File: src/rtl/morse_pkg.sv
// ============================================================================
// Module   : morse_pkg
// Brief    : Element codes, receiver FSM states and default bytes for Morse RX.
// Revision : 1.0
// ============================================================================
`default_nettype none

package morse_pkg;

    localparam logic [2:0] CODE_NONE = 3'b000;
    localparam logic [2:0] CODE_DOT  = 3'b001;
    localparam logic [2:0] CODE_DASH = 3'b010;
    localparam logic [2:0] CODE_CHAR = 3'b011;
    localparam logic [2:0] CODE_WORD = 3'b100;

    localparam logic [7:0] SPACE_CHAR_DEF   = 8'h20;
    localparam logic [7:0] UNKNOWN_CHAR_DEF = 8'h3F;

    typedef enum logic [1:0] {
        ST_IDLE       = 2'd0,
        ST_COLLECT    = 2'd1,
        ST_EMIT       = 2'd2,
        ST_SPACE_EMIT = 2'd3
    } morse_state_t;

endpackage

`default_nettype wire

File: src/rtl/morse_rx_decoder_if.sv
// ============================================================================
// Module   : morse_rx_decoder_if
// Brief    : Element-code input, decoded byte channel and status of Morse RX.
// Revision : 1.0
// ============================================================================
`default_nettype none

interface morse_rx_decoder_if;

    logic [2:0] code_in;
    logic [7:0] out_data;
    logic       out_valid;
    logic       out_ready;
    logic       err_unknown;
    logic       overrun;
    logic       clr_overrun;

    // master is the decoder: it consumes codes and produces bytes
    modport master (
        input  code_in,
        input  out_ready,
        input  clr_overrun,
        output out_data,
        output out_valid,
        output err_unknown,
        output overrun
    );

    modport slave (
        output code_in,
        output out_ready,
        output clr_overrun,
        input  out_data,
        input  out_valid,
        input  err_unknown,
        input  overrun
    );

endinterface

`default_nettype wire

File: src/rtl/morse_lut.sv
// ============================================================================
// Module   : morse_lut
// Brief    : Combinational Morse symbol to ASCII table (A-Z, 0-9).
// Revision : 1.0
// ============================================================================
`default_nettype none

module morse_lut #(
    parameter int MAX_ELEMS = 5
) (
    input  wire logic [MAX_ELEMS-1:0] pattern,
    input  wire logic [2:0]           len,
    output logic      [7:0]           ascii,
    output logic                      hit
);

    logic       w_upper_zero;
    logic [7:0] w_key;
    logic [7:0] w_ascii;

    // Table symbols are at most five elements; any higher bit set means no match
    generate
        if (MAX_ELEMS > 5) begin : g_upper
            assign w_upper_zero = ~|pattern[MAX_ELEMS-1:5];
        end else begin : g_no_upper
            assign w_upper_zero = 1'b1;
        end
    endgenerate

    // Key is {len, pattern}; bit i of pattern is element i, dash = 1
    assign w_key = {len, pattern[4:0]};

    always_comb begin
        w_ascii = 8'h00;
        case (w_key)
            {3'd2, 5'd2}:  w_ascii = "A";
            {3'd4, 5'd1}:  w_ascii = "B";
            {3'd4, 5'd5}:  w_ascii = "C";
            {3'd3, 5'd1}:  w_ascii = "D";
            {3'd1, 5'd0}:  w_ascii = "E";
            {3'd4, 5'd4}:  w_ascii = "F";
            {3'd3, 5'd3}:  w_ascii = "G";
            {3'd4, 5'd0}:  w_ascii = "H";
            {3'd2, 5'd0}:  w_ascii = "I";
            {3'd4, 5'd14}: w_ascii = "J";
            {3'd3, 5'd5}:  w_ascii = "K";
            {3'd4, 5'd2}:  w_ascii = "L";
            {3'd2, 5'd3}:  w_ascii = "M";
            {3'd2, 5'd1}:  w_ascii = "N";
            {3'd3, 5'd7}:  w_ascii = "O";
            {3'd4, 5'd6}:  w_ascii = "P";
            {3'd4, 5'd11}: w_ascii = "Q";
            {3'd3, 5'd2}:  w_ascii = "R";
            {3'd3, 5'd0}:  w_ascii = "S";
            {3'd1, 5'd1}:  w_ascii = "T";
            {3'd3, 5'd4}:  w_ascii = "U";
            {3'd4, 5'd8}:  w_ascii = "V";
            {3'd3, 5'd6}:  w_ascii = "W";
            {3'd4, 5'd9}:  w_ascii = "X";
            {3'd4, 5'd13}: w_ascii = "Y";
            {3'd4, 5'd3}:  w_ascii = "Z";
            {3'd5, 5'd31}: w_ascii = "0";
            {3'd5, 5'd30}: w_ascii = "1";
            {3'd5, 5'd28}: w_ascii = "2";
            {3'd5, 5'd24}: w_ascii = "3";
            {3'd5, 5'd16}: w_ascii = "4";
            {3'd5, 5'd0}:  w_ascii = "5";
            {3'd5, 5'd1}:  w_ascii = "6";
            {3'd5, 5'd3}:  w_ascii = "7";
            {3'd5, 5'd7}:  w_ascii = "8";
            {3'd5, 5'd15}: w_ascii = "9";
            default:       w_ascii = 8'h00;
        endcase
    end

    assign hit   = (w_ascii != 8'h00) && w_upper_zero;
    assign ascii = w_ascii;

endmodule

`default_nettype wire

File: src/rtl/morse_rx_decoder.sv
// ============================================================================
// Module   : morse_rx_decoder
// Brief    : Accumulates Morse elements, decodes symbols to ASCII on a
//            valid/ready byte channel with word-space and overrun handling.
// Revision : 1.0
// ============================================================================
`default_nettype none

module morse_rx_decoder
    import morse_pkg::*;
#(
    parameter int         MAX_ELEMS    = 5,
    parameter logic [7:0] SPACE_CHAR   = SPACE_CHAR_DEF,
    parameter logic [7:0] UNKNOWN_CHAR = UNKNOWN_CHAR_DEF
) (
    input  wire logic           clk,
    input  wire logic           rst,
    morse_rx_decoder_if.master  bus
);

    localparam logic [2:0] c_MAX_LEN = 3'(MAX_ELEMS);

    morse_state_t         r_state,     w_state_next;
    logic [MAX_ELEMS-1:0] r_pattern,   w_pattern_next;
    logic [2:0]           r_len,       w_len_next;
    logic                 r_too_long,  w_too_long_next;
    logic                 r_space_pend, w_space_pend_next;
    logic [7:0]           r_out_data,  w_out_data_next;
    logic                 r_out_valid, w_out_valid_next;
    logic                 r_err,       w_err_next;
    logic                 r_overrun,   w_overrun_next;

    logic       w_elem, w_boundary, w_word_space, w_illegal;
    logic       w_holding, w_avail;
    logic       w_load, w_load_space_pend, w_load_unknown, w_drop;
    logic [7:0] w_ascii, w_dec_byte;
    logic       w_hit;

    morse_lut #(.MAX_ELEMS(MAX_ELEMS)) u_lut (
        .pattern (r_pattern),
        .len     (r_len),
        .ascii   (w_ascii),
        .hit     (w_hit)
    );

    always_comb begin
        w_elem       = (bus.code_in == CODE_DOT) || (bus.code_in == CODE_DASH);
        w_boundary   = ((bus.code_in == CODE_CHAR) || (bus.code_in == CODE_WORD)) && (r_len != 3'd0);
        w_word_space = (bus.code_in == CODE_WORD) && (r_len == 3'd0);
        w_illegal    = (bus.code_in > CODE_WORD);
        w_holding    = (r_state == ST_EMIT) || (r_state == ST_SPACE_EMIT);
        w_avail      = !w_holding || bus.out_ready;
        w_dec_byte   = (r_too_long || !w_hit) ? UNKNOWN_CHAR : w_ascii;

        w_pattern_next  = r_pattern;
        w_len_next      = r_len;
        w_too_long_next = r_too_long;
        if (w_elem) begin
            if (r_len == c_MAX_LEN) begin
                w_too_long_next = 1'b1;
            end else begin
                w_pattern_next[r_len] = (bus.code_in == CODE_DASH);
                w_len_next            = r_len + 3'd1;
            end
        end else if (w_boundary) begin
            w_pattern_next  = '0;
            w_len_next      = 3'd0;
            w_too_long_next = 1'b0;
        end

        w_load            = 1'b0;
        w_load_space_pend = 1'b0;
        w_load_unknown    = 1'b0;
        w_drop            = 1'b0;
        w_out_data_next   = r_out_data;
        w_space_pend_next = r_space_pend;
        if (w_boundary) begin
            // A space still owed to the previous word must precede this char
            if (r_space_pend) begin
                w_drop = 1'b1;
                if (w_avail) begin
                    w_load            = 1'b1;
                    w_load_space_pend = 1'b1;
                    w_out_data_next   = SPACE_CHAR;
                    w_space_pend_next = 1'b0;
                end
            end else if (w_avail) begin
                w_load          = 1'b1;
                w_load_unknown  = (w_dec_byte == UNKNOWN_CHAR);
                w_out_data_next = w_dec_byte;
            end else begin
                w_drop = 1'b1;
            end
            if (bus.code_in == CODE_WORD) begin
                w_space_pend_next = 1'b1;
            end
        end else if (w_word_space) begin
            if (w_avail) begin
                w_load            = 1'b1;
                w_load_space_pend = r_space_pend;
                w_out_data_next   = SPACE_CHAR;
            end else if (r_space_pend) begin
                w_drop = 1'b1;
            end else begin
                w_space_pend_next = 1'b1;
            end
        end else if (r_space_pend && w_avail) begin
            w_load            = 1'b1;
            w_load_space_pend = 1'b1;
            w_out_data_next   = SPACE_CHAR;
            w_space_pend_next = 1'b0;
        end

        w_out_valid_next = w_load || (w_holding && !bus.out_ready);
        w_err_next       = w_load_unknown || w_illegal;
        w_overrun_next   = w_drop ? 1'b1 : (bus.clr_overrun ? 1'b0 : r_overrun);

        if (w_load) begin
            w_state_next = w_load_space_pend ? ST_SPACE_EMIT : ST_EMIT;
        end else if (w_holding && !bus.out_ready) begin
            w_state_next = r_state;
        end else begin
            w_state_next = (w_len_next != 3'd0) ? ST_COLLECT : ST_IDLE;
        end
    end

    always_ff @(posedge clk or negedge rst) begin
        if (!rst) begin
            r_state      <= ST_IDLE;
            r_pattern    <= '0;
            r_len        <= 3'd0;
            r_too_long   <= 1'b0;
            r_space_pend <= 1'b0;
            r_out_data   <= 8'h00;
            r_out_valid  <= 1'b0;
            r_err        <= 1'b0;
            r_overrun    <= 1'b0;
        end else begin
            r_state      <= w_state_next;
            r_pattern    <= w_pattern_next;
            r_len        <= w_len_next;
            r_too_long   <= w_too_long_next;
            r_space_pend <= w_space_pend_next;
            r_out_data   <= w_out_data_next;
            r_out_valid  <= w_out_valid_next;
            r_err        <= w_err_next;
            r_overrun    <= w_overrun_next;
        end
    end

    assign bus.out_data    = r_out_data;
    assign bus.out_valid   = r_out_valid;
    assign bus.err_unknown = r_err;
    assign bus.overrun     = r_overrun;

endmodule

`default_nettype wire
File: src/flat_wrapper.sv
// flat-port wrapper written by rule: the top's interface ports become plain ports
module morse_rx_decoder_flat import morse_pkg::*;
#(
    parameter int         MAX_ELEMS    = 5,
    parameter logic [7:0] SPACE_CHAR   = SPACE_CHAR_DEF,
    parameter logic [7:0] UNKNOWN_CHAR = UNKNOWN_CHAR_DEF
)
  (clk, rst, bus_code_in, bus_out_ready, bus_clr_overrun, bus_out_data, bus_out_valid, bus_err_unknown, bus_overrun);
  morse_rx_decoder_if bus_i ();
  input  wire logic clk;
  input  wire logic rst;
  input wire logic [$bits(bus_i.code_in)-1:0] bus_code_in;
  input wire logic [$bits(bus_i.out_ready)-1:0] bus_out_ready;
  input wire logic [$bits(bus_i.clr_overrun)-1:0] bus_clr_overrun;
  output wire logic [$bits(bus_i.out_data)-1:0] bus_out_data;
  output wire logic [$bits(bus_i.out_valid)-1:0] bus_out_valid;
  output wire logic [$bits(bus_i.err_unknown)-1:0] bus_err_unknown;
  output wire logic [$bits(bus_i.overrun)-1:0] bus_overrun;
  assign bus_i.code_in = bus_code_in;
  assign bus_i.out_ready = bus_out_ready;
  assign bus_i.clr_overrun = bus_clr_overrun;
  assign bus_out_data = bus_i.out_data;
  assign bus_out_valid = bus_i.out_valid;
  assign bus_err_unknown = bus_i.err_unknown;
  assign bus_overrun = bus_i.overrun;
  morse_rx_decoder #(.MAX_ELEMS(MAX_ELEMS), .SPACE_CHAR(SPACE_CHAR), .UNKNOWN_CHAR(UNKNOWN_CHAR)) u_core (.clk(clk), .rst(rst), .bus(bus_i));
endmodule
File: config.mk
export PLATFORM = asap7
export DESIGN_NAME = morse_rx_decoder_flat
export DESIGN_NICKNAME = d
export VERILOG_FILES = /design/src/rtl/morse_pkg.sv /design/src/rtl/morse_rx_decoder_if.sv /design/src/rtl/morse_lut.sv /design/src/rtl/morse_rx_decoder.sv /design/src/flat_wrapper.sv
export SDC_FILE = /design/constraint.sdc
export NUM_CORES = 1
export LEC_CHECK = 0
export BUFFER_PORTS_ARGS = -buffer_cell BUFx2_ASAP7_75t_R
export CELL_PAD_IN_SITES_DETAIL_PLACEMENT = 1
export CELL_PAD_IN_SITES_GLOBAL_PLACEMENT = 1
export CORE_MARGIN = 2
export CORE_UTILIZATION = 51
export CORNER = WC
export DETAILED_ROUTE_END_ITERATION = 6
export PLACE_DENSITY_LB_ADDON = 0.1
export SYNTH_ARGS = -nofsm -noshare
export SYNTH_HDL_FRONTEND = slang
export SYNTH_SLANG_ARGS = --single-unit
export TNS_END_PERCENT = 100
File: constraint.sdc
# times in ps, capacitances in fF
create_clock -name clk -period 740 [get_ports clk]
set_clock_uncertainty 15 [all_clocks]
set_input_delay 111 -clock clk [delete_from_list [all_inputs] [get_ports clk]]
set_output_delay 111 -clock clk [all_outputs]
set_load 1 [all_outputs]
# Yosys cells after proc, flatten, opt, wreduce, memory -nomap -nowiden
# Index checks and enable logic that the tools add are counted.
[op_classes]
n_eq_ne = 49
mux = 49
reduce_logical = 26
n_lt_le_gt_ge = 3
addsub = 1
[op_table]
columns = ["operator", "n"]
rows = [
  ["case mux 7 bit (36 select lines)", 1],
  ["== test 8 bit (second input constant)", 22],
  ["== test 8 x 7 -> 1 bit (second input constant)", 12],
  ["2-to-1 mux 8 bit", 6],
  ["2-to-1 mux 1 bit", 31],
  ["== test 8 x 6 -> 1 bit (second input constant)", 3],
  ["2-to-1 mux 5 bit", 3],
  ["2-to-1 mux 3 bit", 3],
  ["nonzero test 3 bit", 3],
  ["AND reduction 2 bit", 4],
  ["nonzero test 8 bit", 1],
  ["logical OR 1 bit", 7],
  ["2-to-1 mux 7 bit", 1],
  ["== test 3 x 2 -> 1 bit (second input constant)", 2],
  ["== test 3 bit (second input constant)", 2],
  ["inequality test 3 x 2 -> 1 bit (second input constant)", 2],
  ["bitwise mux 5 bit", 1],
  ["logical AND 1 bit", 5],
  ["== test 2 bit (second input constant)", 2],
  ["less-than comparator 3 x 4 -> 1 bit (second input constant)", 1],
  ["2-to-1 mux 2 bit", 2],
  ["inequality test 2 bit (second input constant)", 2],
  ["nonzero test 2 bit", 2],
  ["adder 3 x 1 -> 3 bit (second input constant)", 1],
  ["other kinds (7)", 9],
]
[totals]
regBits = 23
out_inout_bits = 11
inputBits = 7

# Depth between registers and ports, before layout
# Gate-level depths: netlist of run 1.
[depth]
depth_word = 11
depth_mapped = 8

# Modules after synthesis
# Synthesis of run 1 repeated with hierarchy kept, for this count alone.
[unflattened]
cells_unflattened = 234
area_unflattened_um2 = 28.723
[by_module_without_submodules]
columns = ["module", "n_inst", "cells_each", "area_per_inst_um2"]
rows = [
  ["morse_rx_decoder", 1, 139, 18.779],
  ["morse_lut", 1, 95, 9.944],
]

# Least setup slack after synthesis of run 1
# No wires, ideal clock.
[synth_timing]
path_kind = "flip-flop to flip-flop"
startpoint = "register u_core.r_len[2]"
endpoint = "register u_core.r_out_data[2] (netlist: u_core.bus.out_data[2])"
t_required_ps = 686.7
setup_slack_ps = 259.3
stages_incl_launch_ff = 8
synth_period_minus_slack_ps = 480.7
path_buffers = 1
arrival_time_ps = 427.4
setup_ps = 38.3
path_cell_list = "DFFASRHQNx1 BUFx3 AND2x2 AND5x1 OR3x1 OR4x1 OR3x1 AOI22x1"
[synth_via]
elab_chain_len = 9
word_cells_on_any_way = 52
classes_between = "eq/ne (37); mux (6); reduce/logical (9)"
[synth_lines]
columns = ["element", "line", "text"]
rows = [
  ["from (decl)", "morse_rx_decoder.sv:25", "logic [2:0] r_len, w_len_next;"],
  ["from (signal assigned)", "morse_rx_decoder.sv:141", "r_len <= w_len_next;"],
  ["== test 8 bit, or another cell as far along", "morse_lut.sv:35", "case (w_key)"],
  ["case mux 7 bit (36 select lines)", "morse_lut.sv:35", ""],
  ["nonzero test 8 bit", "morse_lut.sv:76", "assign hit = (w_ascii != 8'h00) && w_upper_zero;"],
  ["zero test 1 bit", "morse_rx_decoder.sv:53", "w_dec_byte = (r_too_long || !w_hit) ? UNKNOWN_CHAR : w_ascii;"],
  ["logical OR 1 bit", "morse_rx_decoder.sv:53", ""],
  ["2-to-1 mux 7 bit", "morse_rx_decoder.sv:53", ""],
  ["2-to-1 mux 8 bit", "morse_rx_decoder.sv:87", "end else if (w_avail) begin"],
  ["2-to-1 mux 8 bit", "morse_rx_decoder.sv:79", "if (r_space_pend) begin"],
  ["2-to-1 mux 8 bit", "morse_rx_decoder.sv:77", "if (w_boundary) begin"],
  ["to (signal assigned)", "morse_rx_decoder.sv:144", "r_out_data <= w_out_data_next;"],
  ["to (decl)", "morse_rx_decoder.sv:28", "logic [7:0] r_out_data, w_out_data_next;"],
]
# Parallel ways exist; a longest one is shown, timed or not. The select of a mux whose other input is x is not followed.
# A chain may end at the register's enable or synchronous reset.

# Worst setup path after layout of run 1
[layout_timing]
startpoint = "register u_core.r_len[0]"
endpoint = "register u_core.r_out_data[2] (netlist: u_core.bus.out_data[2])"
# Same word-level chain as after synthesis.

==> run summary, run 1 <==
========================================================================================================
Yosys synthesis warning count                                                                          1
Share of flip-flops with an asynchronous set or reset after synthesis                               100%
Post-CTS Setup Inserts                                                                                 0
Max-slew violation total from the final report                                                         0
Post-CTS clock slew at the launch and capture registers of the worst setup and hold paths          64 ps
Number of gates resized after cts                                                                      0
N_diodes                                                                                               0
Maximum clock insertion buffer count                                                                   2
Area of combinational cells with multiple inputs                                                17.3 µm²
Cells traversed along the worst timing path                                                 INVx2, AND4x2, OA211x2, OA21x2, OR3x1, OR3x1, AOI22x1
Via count of the first global-routing pass                                                          2160
Highest-count cells in the layout ignoring fill and taps                                    INVx1_ASAP7_75t_R (26), BUFx2_ASAP7_75t_R (23), DFFASRHQNx1_ASAP7_75t_R (22), TIEHIx1_ASAP7_75t_R (22), AND2x2_ASAP7_75t_R (18)
Area fraction of the dominant cell type after synthesis                                            29.3%
Initial Utilization                                                                                52.8%
Max IR drop VDD                                                                                 0.872 mV
Total wirelength of the detailed-routed design                                                    652 µm
Aggregate global-route resource usage                                                              6.00%
Mapped Cells                                                                                         234
Floorplan die area                                                                               132 µm²
Fill cell instance count of the final layout                                                         431
Share of layout cells above drive strength 1                                                       30.9%
Total vias in the final route                                                                       2315
Die boundary height                                                                              11.5 µm
Hold Worst Slack                                                                                 31.3 ps
Count of cell types in the netlist                                                                    39
Dominant delay contributor by cell family on the critical path                                flip-flops
Worst path bufs/invs                                                                                   1
Launching element of the worst setup path                                                   u_core.r_len[0]
Count of input and output buffers                                                                     17
Headroom to the max-slew limit                                                                     33.2%
Main synth FF type                                                                          DFFASRHQNx1_ASAP7_75t_R
Top-level I/O count                                                                                   18
Setup TNS Final                                                                                     0 ps
Number of buffers added by the clock tree synthesis step                                               3
Leakage power                                                                                     330 nW
Data arrival, critical path                                                                       632 ps
CTS root buffer                                                                             BUFx2_ASAP7_75t_R
Setup violation total in the final timing report                                                       0
Clock sink total                                                                                      22
H-tree depth                                                                                           1
Highest cell delay on the worst timing path                                                       189 ps
MaxCap Viol Count                                                                                      0
Endpoint kind of the worst setup timing path                                                   flip-flop
RSZ-0062 raised after global routing                                                               false
Core region area                                                                                53.9 µm²
Total global routing overflow                                                                          0
Power density cells                                                                          4820 nW/µm²
Final count of hold timing violations                                                                  0
FF/Latch Area                                                                                   8.34 µm²
Top cell by count, worst path                                                               OR3x1_ASAP7_75t_R
Count of hold-fix buffers inserted at cts                                                              0
CTS tree                                                                                           built
Mean routed wirelength per cell                                                                  2.06 µm
Post-synthesis area per instance                                                               0.122 µm²
Setup WS pre-CTS                                                                                  154 ps
Largest net degree at the start of global routing                                                     23
Total number of nets in the final design                                                             270
Cell Area, Synth                                                                                28.5 µm²
Crit share post-route                                                                              81.7%
Flops & latches, synth                                                                                22
X dimension of the die                                                                           11.5 µm
Crit path setup slack, layout                                                                     135 ps
Run status                                                                                     completed
Commonest non-fill, non-tap cell in the layout                                              INVx1_ASAP7_75t_R
Final critical path time including I/O delays and setup                                           605 ps
Required @ worst endpoint                                                                         768 ps
Worst skew pair latency                                                                            75 ps
Sequential cell area fraction in the yosys report                                                  29.3%
Global placer's final weighted congestion                                                          0.589
Antenna Nets Post-Route                                                                                0
Wire length of the first global-routing pass                                                     1060 µm
Via count normalized by instance count                                                              7.33
Transition time of the tightest slew-check pin                                                    214 ps
Sum of internal, switching and leakage power                                                  0.000151 W
Half-perimeter wire length of the detailed placement result                                       524 µm
Library cell occupying the most area in the post-synthesis netlist                          DFFASRHQNx1_ASAP7_75t_R
Type of the worst setup path                                                                flip-flop to flip-flop
Hold Crit Class                                                                             input port to asynchronous set/reset pin
Number of rows in the core area                                                                       27
Post-route DRC violation count                                                                         0
Startpoint of the lowest-slack register-to-register path                                    u_core.r_len[0]
Highest-delay cell along the critical path                                                  DFFASRHQNx1_ASAP7_75t_R
Area contributors post-synth                                                                DFFASRHQNx1_ASAP7_75t_R (29%), AND2x2_ASAP7_75t_R (5.5%), OR3x1_ASAP7_75t_R (4.3%), AO21x1_ASAP7_75t_R (4.0%), INVx1_ASAP7_75t_R (4.0%)
Fmax achieved                                                                                   1.65 GHz
First-pass detailed-route iteration total                                                              4
Synthesis-to-layout area growth                                                                    9.99%
Largest fanout on the critical path                                                                   17
1st-iter DRT viols                                                                                    80
Category of the worst setup path launch point                                                  flip-flop
========================================================================================================
==> flip-flops by register name (all words and copies together) (netlist names) <==
signal and count:
u_core.bus.overrun 1, u_core.r_state 1, u_core.r_pattern 5, u_core.bus.out_valid 1, u_core.r_len 3, u_core.bus.out_data 8
u_core.bus.err_unknown 1, u_core.r_space_pend 1, u_core.r_too_long 1
==> area by class of cell <==
cell class | count | area share (%)
multi-input cells | 164 | 55.2
flip-flops and latches | 22 | 26.6
well taps | 54 | 5.03
repair buffers | 20 | 4.66
inverters | 30 | 4.42
tie cells | 22 | 3.07
clock buffers | 3 | 0.699
clock inverters | 1 | 0.233
==> path summary, 6_finish.rpt <==
check                                               to  slack [ps]  depth (start not counted)
worst max-delay path            u_core.bus.out_data[2]         135                          7
worst min-delay path            u_core.bus.out_data[7]          31                          1
worst max register to register  u_core.bus.out_data[2]         135                          7
worst min register to register  u_core.bus.out_data[5]          70                          1
max in group asynchronous          u_core.r_pattern[2]         636                          1
min in group clk                    u_core.bus.overrun          44                          3
==> where the power goes <==
group	internal [W]	switching (W)
clock network	0.00000377	0.00000892
registers	0.0000322	0.0000105
logic	0.0000461	0.0000491
total	0.0000820	0.0000685
==> kinds of logic after synthesis <==
kind of cell    synth area share, %
compound gates                 23.3
xor+xnor                       1.13
buf+inv                        9.78
flops                          29.3
other cells                   0.154
simple gates                   36.3
==> cell usage after synthesis, types with 2 or more instances <==
master                   number
INVx1_ASAP7_75t_R            26
DFFASRHQNx1_ASAP7_75t_R      22
AND2x2_ASAP7_75t_R           18
OR3x1_ASAP7_75t_R            14
AO21x1_ASAP7_75t_R           13
BUFx2_ASAP7_75t_R            12
NOR2x1_ASAP7_75t_R           12
AND3x1_ASAP7_75t_R           11
NAND2x1_ASAP7_75t_R          10
OA21x2_ASAP7_75t_R           10
AND4x1_ASAP7_75t_R            8
OA211x2_ASAP7_75t_R           7
OR2x2_ASAP7_75t_R             7
OR4x1_ASAP7_75t_R             7
OR5x1_ASAP7_75t_R             6
AO32x1_ASAP7_75t_R            5
OAI21x1_ASAP7_75t_R           5
AND5x1_ASAP7_75t_R            4
NOR3x1_ASAP7_75t_R            4
AOI21x1_ASAP7_75t_R           3
AOI22x1_ASAP7_75t_R           3
BUFx3_ASAP7_75t_R             3
INVx2_ASAP7_75t_R             3
AND4x2_ASAP7_75t_R            2
AO33x2_ASAP7_75t_R            2
NAND3x1_ASAP7_75t_R           2
OA22x2_ASAP7_75t_R            2
XNOR2x2_ASAP7_75t_R           2
==> metrics by stage <==
stage	instance area, µm²	util, %	instances
after floorplan	29.4	-	255
after global placement	31.0	57.5	312
after detailed placement	31.0	57.5	312
after CTS	31.3	58.0	316
after global routing	31.3	58.0	316
final	31.3	58.0	316
==> per-layer routing <==
metal / global-route usage (%) / wire, µm / vias up
M6: 0 / 0 / 0
M7: 0 / 0 / -
M3: 13.2 / 335 / 143
M4: 1.34 / 64 / 14
M2: 13.0 / 238 / 1284
M5: 1.20 / 13 / 0
M1: - / - / 874
Note: power is estimated with default switching activity, not from simulation.
==> inputs of run 2 (changes only) <==
--- a/config.mk
+++ b/config.mk
@@ -9,7 +9,7 @@
 export CELL_PAD_IN_SITES_DETAIL_PLACEMENT = 1
 export CELL_PAD_IN_SITES_GLOBAL_PLACEMENT = 1
 export CORE_MARGIN = 2
-export CORE_UTILIZATION = 51
+export CORE_UTILIZATION = 47
 export CORNER = WC
 export DETAILED_ROUTE_END_ITERATION = 6
 export PLACE_DENSITY_LB_ADDON = 0.1
==> constraint.sdc (replaced) <==
# times in ps, capacitances in fF
create_clock -name clk -period 580 [get_ports clk]
set_clock_uncertainty 15 [all_clocks]
set_input_delay 87 -clock clk [delete_from_list [all_inputs] [get_ports clk]]
set_output_delay 87 -clock clk [all_outputs]
set_load 1 [all_outputs]
==> run 2 against run 1 <==
Compared with the run above:
- sequential cell count unchanged
- total power rose by 30%
- first-iteration DRC count shrank 19%
- largest power group unchanged
- worst setup slack lost 82 ps
- utilization is 3.2 points lower
- clock power grew 31%
- die area increased by 5.5%
- cell area grew 2.3%
==> run summary, run 2 (same netlist as run 1, synthesis figures left out) <==
========================================================================================================
Total number of nets in the final design                                                             279   +3.3%
Die boundary height                                                                              11.8 µm   +2.7%
Highest-count cells in the layout ignoring fill and taps                                    BUFx2_ASAP7_75t_R (32), INVx1_ASAP7_75t_R (26), DFFASRHQNx1_ASAP7_75t_R (22), TIEHIx1_ASAP7_75t_R (22), AND2x2_ASAP7_75t_R (18)
Worst path bufs/invs                                                                                   1   unchanged
Floorplan die area                                                                               139 µm²   +5.5%
Maximum clock insertion buffer count                                                                   2   unchanged
Antenna Nets Post-Route                                                                                0   unchanged
Max-slew violation total from the final report                                                         0   unchanged
M4 capacity usage during global routing                                                            1.34%   -0.0072 points
Dominant delay contributor by cell family on the critical path                              simple AND/OR/NAND/NOR gates
Cells traversed along the worst timing path                                                 BUFx2, NAND2x1, OR3x1, OA211x2, NOR3x1, OR4x1, OR3x1, AOI22x1
Max IR drop VDD                                                                                  1.48 mV   +69%
CTS root buffer                                                                             BUFx2_ASAP7_75t_R
Startpoint of the lowest-slack register-to-register path                                    u_core.r_len[1]
M4 wire len                                                                                        54 µm   -16%
M3 WL                                                                                             349 µm   +4.2%
Share of layout cells above drive strength 1                                                       33.2%   +2.3 points
Flip-flop count of the largest register after layout                                                   8   unchanged
Type of the worst setup path                                                                flip-flop to flip-flop
Cell area after placement                                                                       31.7 µm²   +2.3%
Synthesis-to-layout area growth                                                                    12.5%
Launching element of the worst setup path                                                   u_core.r_len[1]
Data arrival, critical path                                                                       557 ps   -76 ps
Highest-delay cell along the critical path                                                  DFFASRHQNx1_ASAP7_75t_R
Initial Utilization                                                                                48.8%   -4.0 points
FF/Latch Area                                                                                   8.34 µm²   unchanged
Transition time of the tightest slew-check pin                                                    146 ps   -67.8 ps
Count of input and output buffers                                                                     17   unchanged
Highest cell delay on the worst timing path                                                       112 ps   -77 ps
CTS tree                                                                                           built
X dimension of the die                                                                           11.8 µm   +2.7%
Via count of the first global-routing pass                                                          2126   -1.6%
Top-level I/O count                                                                                   18   unchanged
H-tree depth                                                                                           1   unchanged
Endpoint kind of the worst setup timing path                                                   flip-flop
Final standard cell area without fillers                                                        32.0 µm²   +2.3%
Half-perimeter wire length of the detailed placement result                                       542 µm   +3.3%
Final count of hold timing violations                                                                  0   unchanged
Layer carrying the most global-route usage                                                            M2
Count of hold-fix buffers inserted at cts                                                              0   unchanged
Setup violation total in the final timing report                                                       0   unchanged
RSZ-0062 raised after global routing                                                               false
Leakage power                                                                                     344 nW   +4.1%
Wire length of the first global-routing pass                                                     1070 µm   +0.66%
WL M2                                                                                             257 µm   +8.0%
Post-route DRC violation count                                                                         0   unchanged
M3 Usage GRT                                                                                       12.9%   -0.30 points
Run status                                                                                     completed
Headroom to the max-slew limit                                                                     54.3%   +21 points
Aggregate global-route resource usage                                                              5.86%   -0.14 points
Clock sink total                                                                                      22   unchanged
Setup WS pre-CTS                                                                                 59.9 ps   -94.5 ps
Number of gates resized after cts                                                                      0   unchanged
Category of the worst setup path launch point                                                  flip-flop
Via count normalized by instance count                                                              7.11   -2.9%
Core region area                                                                                58.4 µm²   +8.2%
Crit share post-route                                                                              90.7%   +9.0 points
N_diodes                                                                                               0   unchanged
Post-layout utilization of the core                                                                54.8%   -3.2 points
Post-CTS clock slew at the launch and capture registers of the worst setup and hold paths          66 ps   +2 ps
Setup TNS Final                                                                                     0 ps   unchanged
Mean routed wirelength per cell                                                                  2.05 µm   -0.70%
Commonest non-fill, non-tap cell in the layout                                              BUFx2_ASAP7_75t_R
First-pass detailed-route iteration total                                                              3   -1
Area of combinational cells with multiple inputs                                                17.3 µm²   unchanged
Worst skew pair latency                                                                            74 ps   about the same
Post-CTS Setup Inserts                                                                                 0   unchanged
Number of rows in the core area                                                                       28   +3.7%
Hold Crit Class                                                                             input port to asynchronous set/reset pin
Largest net degree at the start of global routing                                                     23   unchanged
Grt M2 use                                                                                         13.0%   +0.032 points
Total wirelength of the detailed-routed design                                                    670 µm   +2.8%
Fill cell instance count of the final layout                                                         449   +4.2%
1st-iter DRT viols                                                                                    65   -19%
Total vias in the final route                                                                       2325   +0.43%
Crit path setup slack, layout                                                                    53.7 ps   -81.6 ps
Largest fanout on the critical path                                                                   14   -3
Top cell by count, worst path                                                               OR3x1_ASAP7_75t_R
Global placer's final weighted congestion                                                          0.614   +4.2%
Total global routing overflow                                                                          0   unchanged
Number of buffers added by the clock tree synthesis step                                               3   unchanged
MaxCap Viol Count                                                                                      0   unchanged
Fmax achieved                                                                                   1.90 GHz   +15%
Required @ worst endpoint                                                                         610 ps   -157 ps
Power density cells                                                                          6100 nW/µm²   +27%
Final critical path time including I/O delays and setup                                           526 ps   -78.4 ps
========================================================================================================
==> run 2: worst reg2reg max path, stage delays in order, from the launching register on <==
cell                     delay, ps
DFFASRHQNx1_ASAP7_75t_R        112
BUFx2_ASAP7_75t_R               65
NAND2x1_ASAP7_75t_R             45
OR3x1_ASAP7_75t_R               42
OA211x2_ASAP7_75t_R             48
NOR3x1_ASAP7_75t_R              22
OR4x1_ASAP7_75t_R               65
OR3x1_ASAP7_75t_R               59
AOI22x1_ASAP7_75t_R             25
==> run 2: metal layers <==
layer  vias up  share of wire [%]
M3         128                 52
M4          15                8.1
M1         892                  -
M2        1290                 38
M7           -                  0
M6           0                  0
M5           0                1.3
==> run 2: layout make-up <==
cell class,instances,area share (%)
inverter,30,4.33
clock inverter,1,0.228
clock buffer,3,0.683
timing repair buffer,29,6.60
tie,22,3.01
sequential,22,26.0
multi-input combinational,164,54.0
tap,56,5.10
==> run 2: where the power goes <==
part	switching, W	total [W]	internal, W
Combinational	0.0000671	0.000128	0.0000609
Clock	0.0000118	0.0000166	0.00000483
Sequential	0.00000934	0.0000504	0.0000411
==> run 2: worst paths after layout <==
path	cells after the start	slack [ps]	end
max reg2reg	8	54	u_core.bus.out_data[2]
min reg2reg	1	69	u_core.bus.out_data[5]
min	1	7	u_core.r_state[1]
max	8	54	u_core.bus.out_data[2]
max in group asynchronous	1	503	u_core.r_len[0]
min in group clk	3	19	u_core.bus.overrun
==> run 2: metrics by stage <==
stage,power [W],std cells,hold WS [ps]
finish,0.000195,327,6.63
global placement,0.000179,323,68.9
detailed placement,0.000180,323,71.4
CTS,0.000196,327,8.17
global route,0.000204,327,5.96
floorplan,0.000160,255,43.8
==> inputs of run 3 (changes only) <==
--- a/config.mk
+++ b/config.mk
@@ -8,8 +8,8 @@
 export BUFFER_PORTS_ARGS = -buffer_cell BUFx2_ASAP7_75t_R
 export CELL_PAD_IN_SITES_DETAIL_PLACEMENT = 1
 export CELL_PAD_IN_SITES_GLOBAL_PLACEMENT = 1
-export CORE_MARGIN = 2
-export CORE_UTILIZATION = 47
+export CORE_MARGIN = 1
+export CORE_UTILIZATION = 51
 export CORNER = WC
 export DETAILED_ROUTE_END_ITERATION = 6
 export PLACE_DENSITY_LB_ADDON = 0.1
==> constraint.sdc (replaced) <==
# times in ps, capacitances in fF
create_clock -name clk -period 620 [get_ports clk]
set_clock_uncertainty 15 [all_clocks]
set_input_delay 93 -clock clk [delete_from_list [all_inputs] [get_ports clk]]
set_output_delay 93 -clock clk [all_outputs]
set_load 1 [all_outputs]
==> run 3 against run 2 <==
Compared with the run above:
- sequential cell count unchanged
- non-clock buffer count fell by 4
- largest power group unchanged
- wire length down 0.30%
- first-iteration DRC count is 9.2% higher
- combinational power shrank 8%
- worst hold slack improved by 5.8 ps
==> run summary, run 3 (same netlist as run 1, synthesis figures left out) <==
========================================================================================================
Final count of hold timing violations                                                                  0   unchanged
RSZ-0062 raised after global routing                                                               false
Total vias in the final route                                                                       2332   +0.30%
Required @ worst endpoint                                                                         650 ps   +40 ps
Initial Utilization                                                                                52.8%   +4.0 points
Post-route DRC violation count                                                                         0   unchanged
First-pass detailed-route iteration total                                                              2   -1
Worst skew pair latency                                                                            76 ps   +2 ps
WL M2                                                                                             242 µm   -5.8%
X dimension of the die                                                                           9.47 µm   -20%
Proportion of total power due to net switching                                                     45.3%   +0.15 points
Crit share post-route                                                                              87.4%   -3.3 points
Clock sink total                                                                                      22   unchanged
Data arrival, critical path                                                                       573 ps   +16 ps
Fmax achieved                                                                                   1.84 GHz   -2.9%
Total wirelength of the detailed-routed design                                                    668 µm   -0.30%
Final standard cell area without fillers                                                        31.7 µm²   -1.0%
Number of buffers added by the clock tree synthesis step                                               3   unchanged
Reported net switching power                                                                 0.0000826 W   -6.4%
Run status                                                                                     completed
Top-level I/O count                                                                                   18   unchanged
Number of rows in the core area                                                                       27   -3.6%
Category of the worst setup path launch point                                                  flip-flop
Maximum clock insertion buffer count                                                                   2   unchanged
Commonest non-fill, non-tap cell in the layout                                              BUFx2_ASAP7_75t_R
Core region area                                                                                53.9 µm²   -7.6%
Antenna Nets Post-Route                                                                                0   unchanged
Leakage power                                                                                     337 nW   -2.0%
N_diodes                                                                                               0   unchanged
Floorplan die area                                                                              89.7 µm²   -35%
Die boundary height                                                                              9.47 µm   -20%
Number of gates resized after cts                                                                      0   unchanged
Clock power frac                                                                                    8.6%   about the same
Logic gate share of total power                                                                    64.6%   -1.1 points
Setup TNS Final                                                                                     0 ps   unchanged
MaxCap Viol Count                                                                                      0   unchanged
Transition time of the tightest slew-check pin                                                    154 ps   +8.37 ps
Post-CTS clock slew at the launch and capture registers of the worst setup and hold paths          68 ps   +2 ps
Max-slew violation total from the final report                                                         0   unchanged
Count of input and output buffers                                                                     17   unchanged
M4 wire len                                                                                        65 µm   +20%
Total global routing overflow                                                                          0   unchanged
Aggregate global-route resource usage                                                              9.38%   +3.5 points
Total number of nets in the final design                                                             275   -1.4%
CTS root buffer                                                                             BUFx2_ASAP7_75t_R
Internal power                                                                               0.0000993 W   -7.0%
Power density cells                                                                          5750 nW/µm²   -5.7%
Final critical path time including I/O delays and setup                                           542 ps   +15.8 ps
Startpoint of the lowest-slack register-to-register path                                    u_core.r_len[0]
Synthesis-to-layout area growth                                                                    11.3%
Endpoint kind of the worst setup timing path                                                   flip-flop
Half-perimeter wire length of the detailed placement result                                       528 µm   -2.6%
Hold Worst Slack                                                                                 12.5 ps   +5.82 ps
Reg-to-reg slack, setup                                                                            78 ps   +24 ps
Flip-flop count of the largest register after layout                                                   8   unchanged
H-tree depth                                                                                           1   unchanged
Mean routed wirelength per cell                                                                  2.08 µm   +1.6%
Wire length of the first global-routing pass                                                     1060 µm   -0.19%
Via count normalized by instance count                                                              7.26   +2.2%
CTS tree                                                                                           built
Via count of the first global-routing pass                                                          2120   -0.28%
Global placer's final weighted congestion                                                          0.547   -11%
Max IR drop VDD                                                                                  1.38 mV   -6.2%
Highest-count cells in the layout ignoring fill and taps                                    BUFx2_ASAP7_75t_R (27), INVx1_ASAP7_75t_R (26), DFFASRHQNx1_ASAP7_75t_R (22), TIEHIx1_ASAP7_75t_R (22), AND2x2_ASAP7_75t_R (18)
Setup violation total in the final timing report                                                       0   unchanged
Headroom to the max-slew limit                                                                     51.7%   -2.6 points
Count of hold-fix buffers inserted at cts                                                              0   unchanged
1st-iter DRT viols                                                                                    71   +9.2%
Largest net degree at the start of global routing                                                     23   unchanged
Largest fanout on the critical path                                                                   10   -4
Hold Crit Class                                                                             input port to asynchronous set/reset pin
Type of the worst setup path                                                                flip-flop to flip-flop
Worst reg2reg path depth                                                                               7   -1
Share of layout cells above drive strength 1                                                       32.2%   -1.0 points
M3 WL                                                                                             345 µm   -1.1%
Endpoint of the most critical register-to-register path                                     u_core.bus.out_data[3]
Post-CTS Setup Inserts                                                                                 0   unchanged
Fraction of power consumed by sequential logic                                                     26.8%   +1.0 points
Cell area after placement                                                                       31.4 µm²   -1.1%
========================================================================================================
==> run 3: changes by cell type in the layout (fill, tap and decap cells not counted), sizes merged <==
| cell | delta |
|---|---|
| BUF | -4 |
==> run 3: how the worst max path moves through the flow <==
stage / start / endpoint / slack [ps] / cells after the start
CTS: u_core.r_len[0] / u_core.bus.out_data[3] / 84 / 7
detailed placement: u_core.r_pattern[4] / u_core.bus.out_data[3] / 90 / 7
floorplan: u_core.r_len[2] / u_core.bus.out_data[2] / 139 / 7
global placement: u_core.r_pattern[4] / u_core.bus.out_data[3] / 96 / 7
finish: u_core.r_len[0] / u_core.bus.out_data[3] / 78 / 7
global route: u_core.r_len[1] / u_core.bus.out_data[3] / 67 / 7
==> run 3: final cells by class <==
class,instances,area (µm²)
Clock inverter,1,0.0729
Tie cell,22,0.962
Clock buffer,3,0.219
Sequential cell,22,8.34
Timing Repair Buffer,25,1.84
Tap cell,54,1.57
Multi-Input combinational cell,164,17.3
Fill cell,442,22.2
Inverter,30,1.39
==> run 3: power by group through the flow <==
stage	sequential, W	clock [W]	combinational (W)
6_report	0.0000489	0.0000157	0.000118
5_1_grt	0.0000496	0.0000166	0.000123
4_1_cts	0.0000488	0.0000156	0.000117
3_5_place_dp	0.0000497	0	0.000117
3_3_place_gp	0.0000495	0	0.000116
2_1_floorplan	0.0000447	0	0.000105
==> run 3: worst max-delay path: stages, from the launching register on <==
cell,delay [ps]
DFFASRHQNx1_ASAP7_75t_R,145
INVx2_ASAP7_75t_R,54
AND4x2_ASAP7_75t_R,55
OA211x2_ASAP7_75t_R,61
OA21x2_ASAP7_75t_R,44
OR3x1_ASAP7_75t_R,54
OR3x1_ASAP7_75t_R,56
AOI22x1_ASAP7_75t_R,25
==> run 3: per-stage QoR <==
step                setup slack (ps)  util (%)  cells  power, W
floorplan                        139         -    255  0.000149
global placement                95.5      58.2    317  0.000165
detailed placement              90.4      58.2    317  0.000166
CTS                             84.4      58.7    321  0.000182
global route                    66.7      58.7    321  0.000189
finish                          77.8      58.7    321  0.000182
==> run 3: metal layers <==
layer	part of all wire, %	global-route usage, %	vias to the layer above
M7	0	0	-
M6	0	0	0
M5	2.1	1.93	0
M4	9.7	2.04	24
M3	52	20.2	167
M2	36	21.0	1257
M1	-	-	884
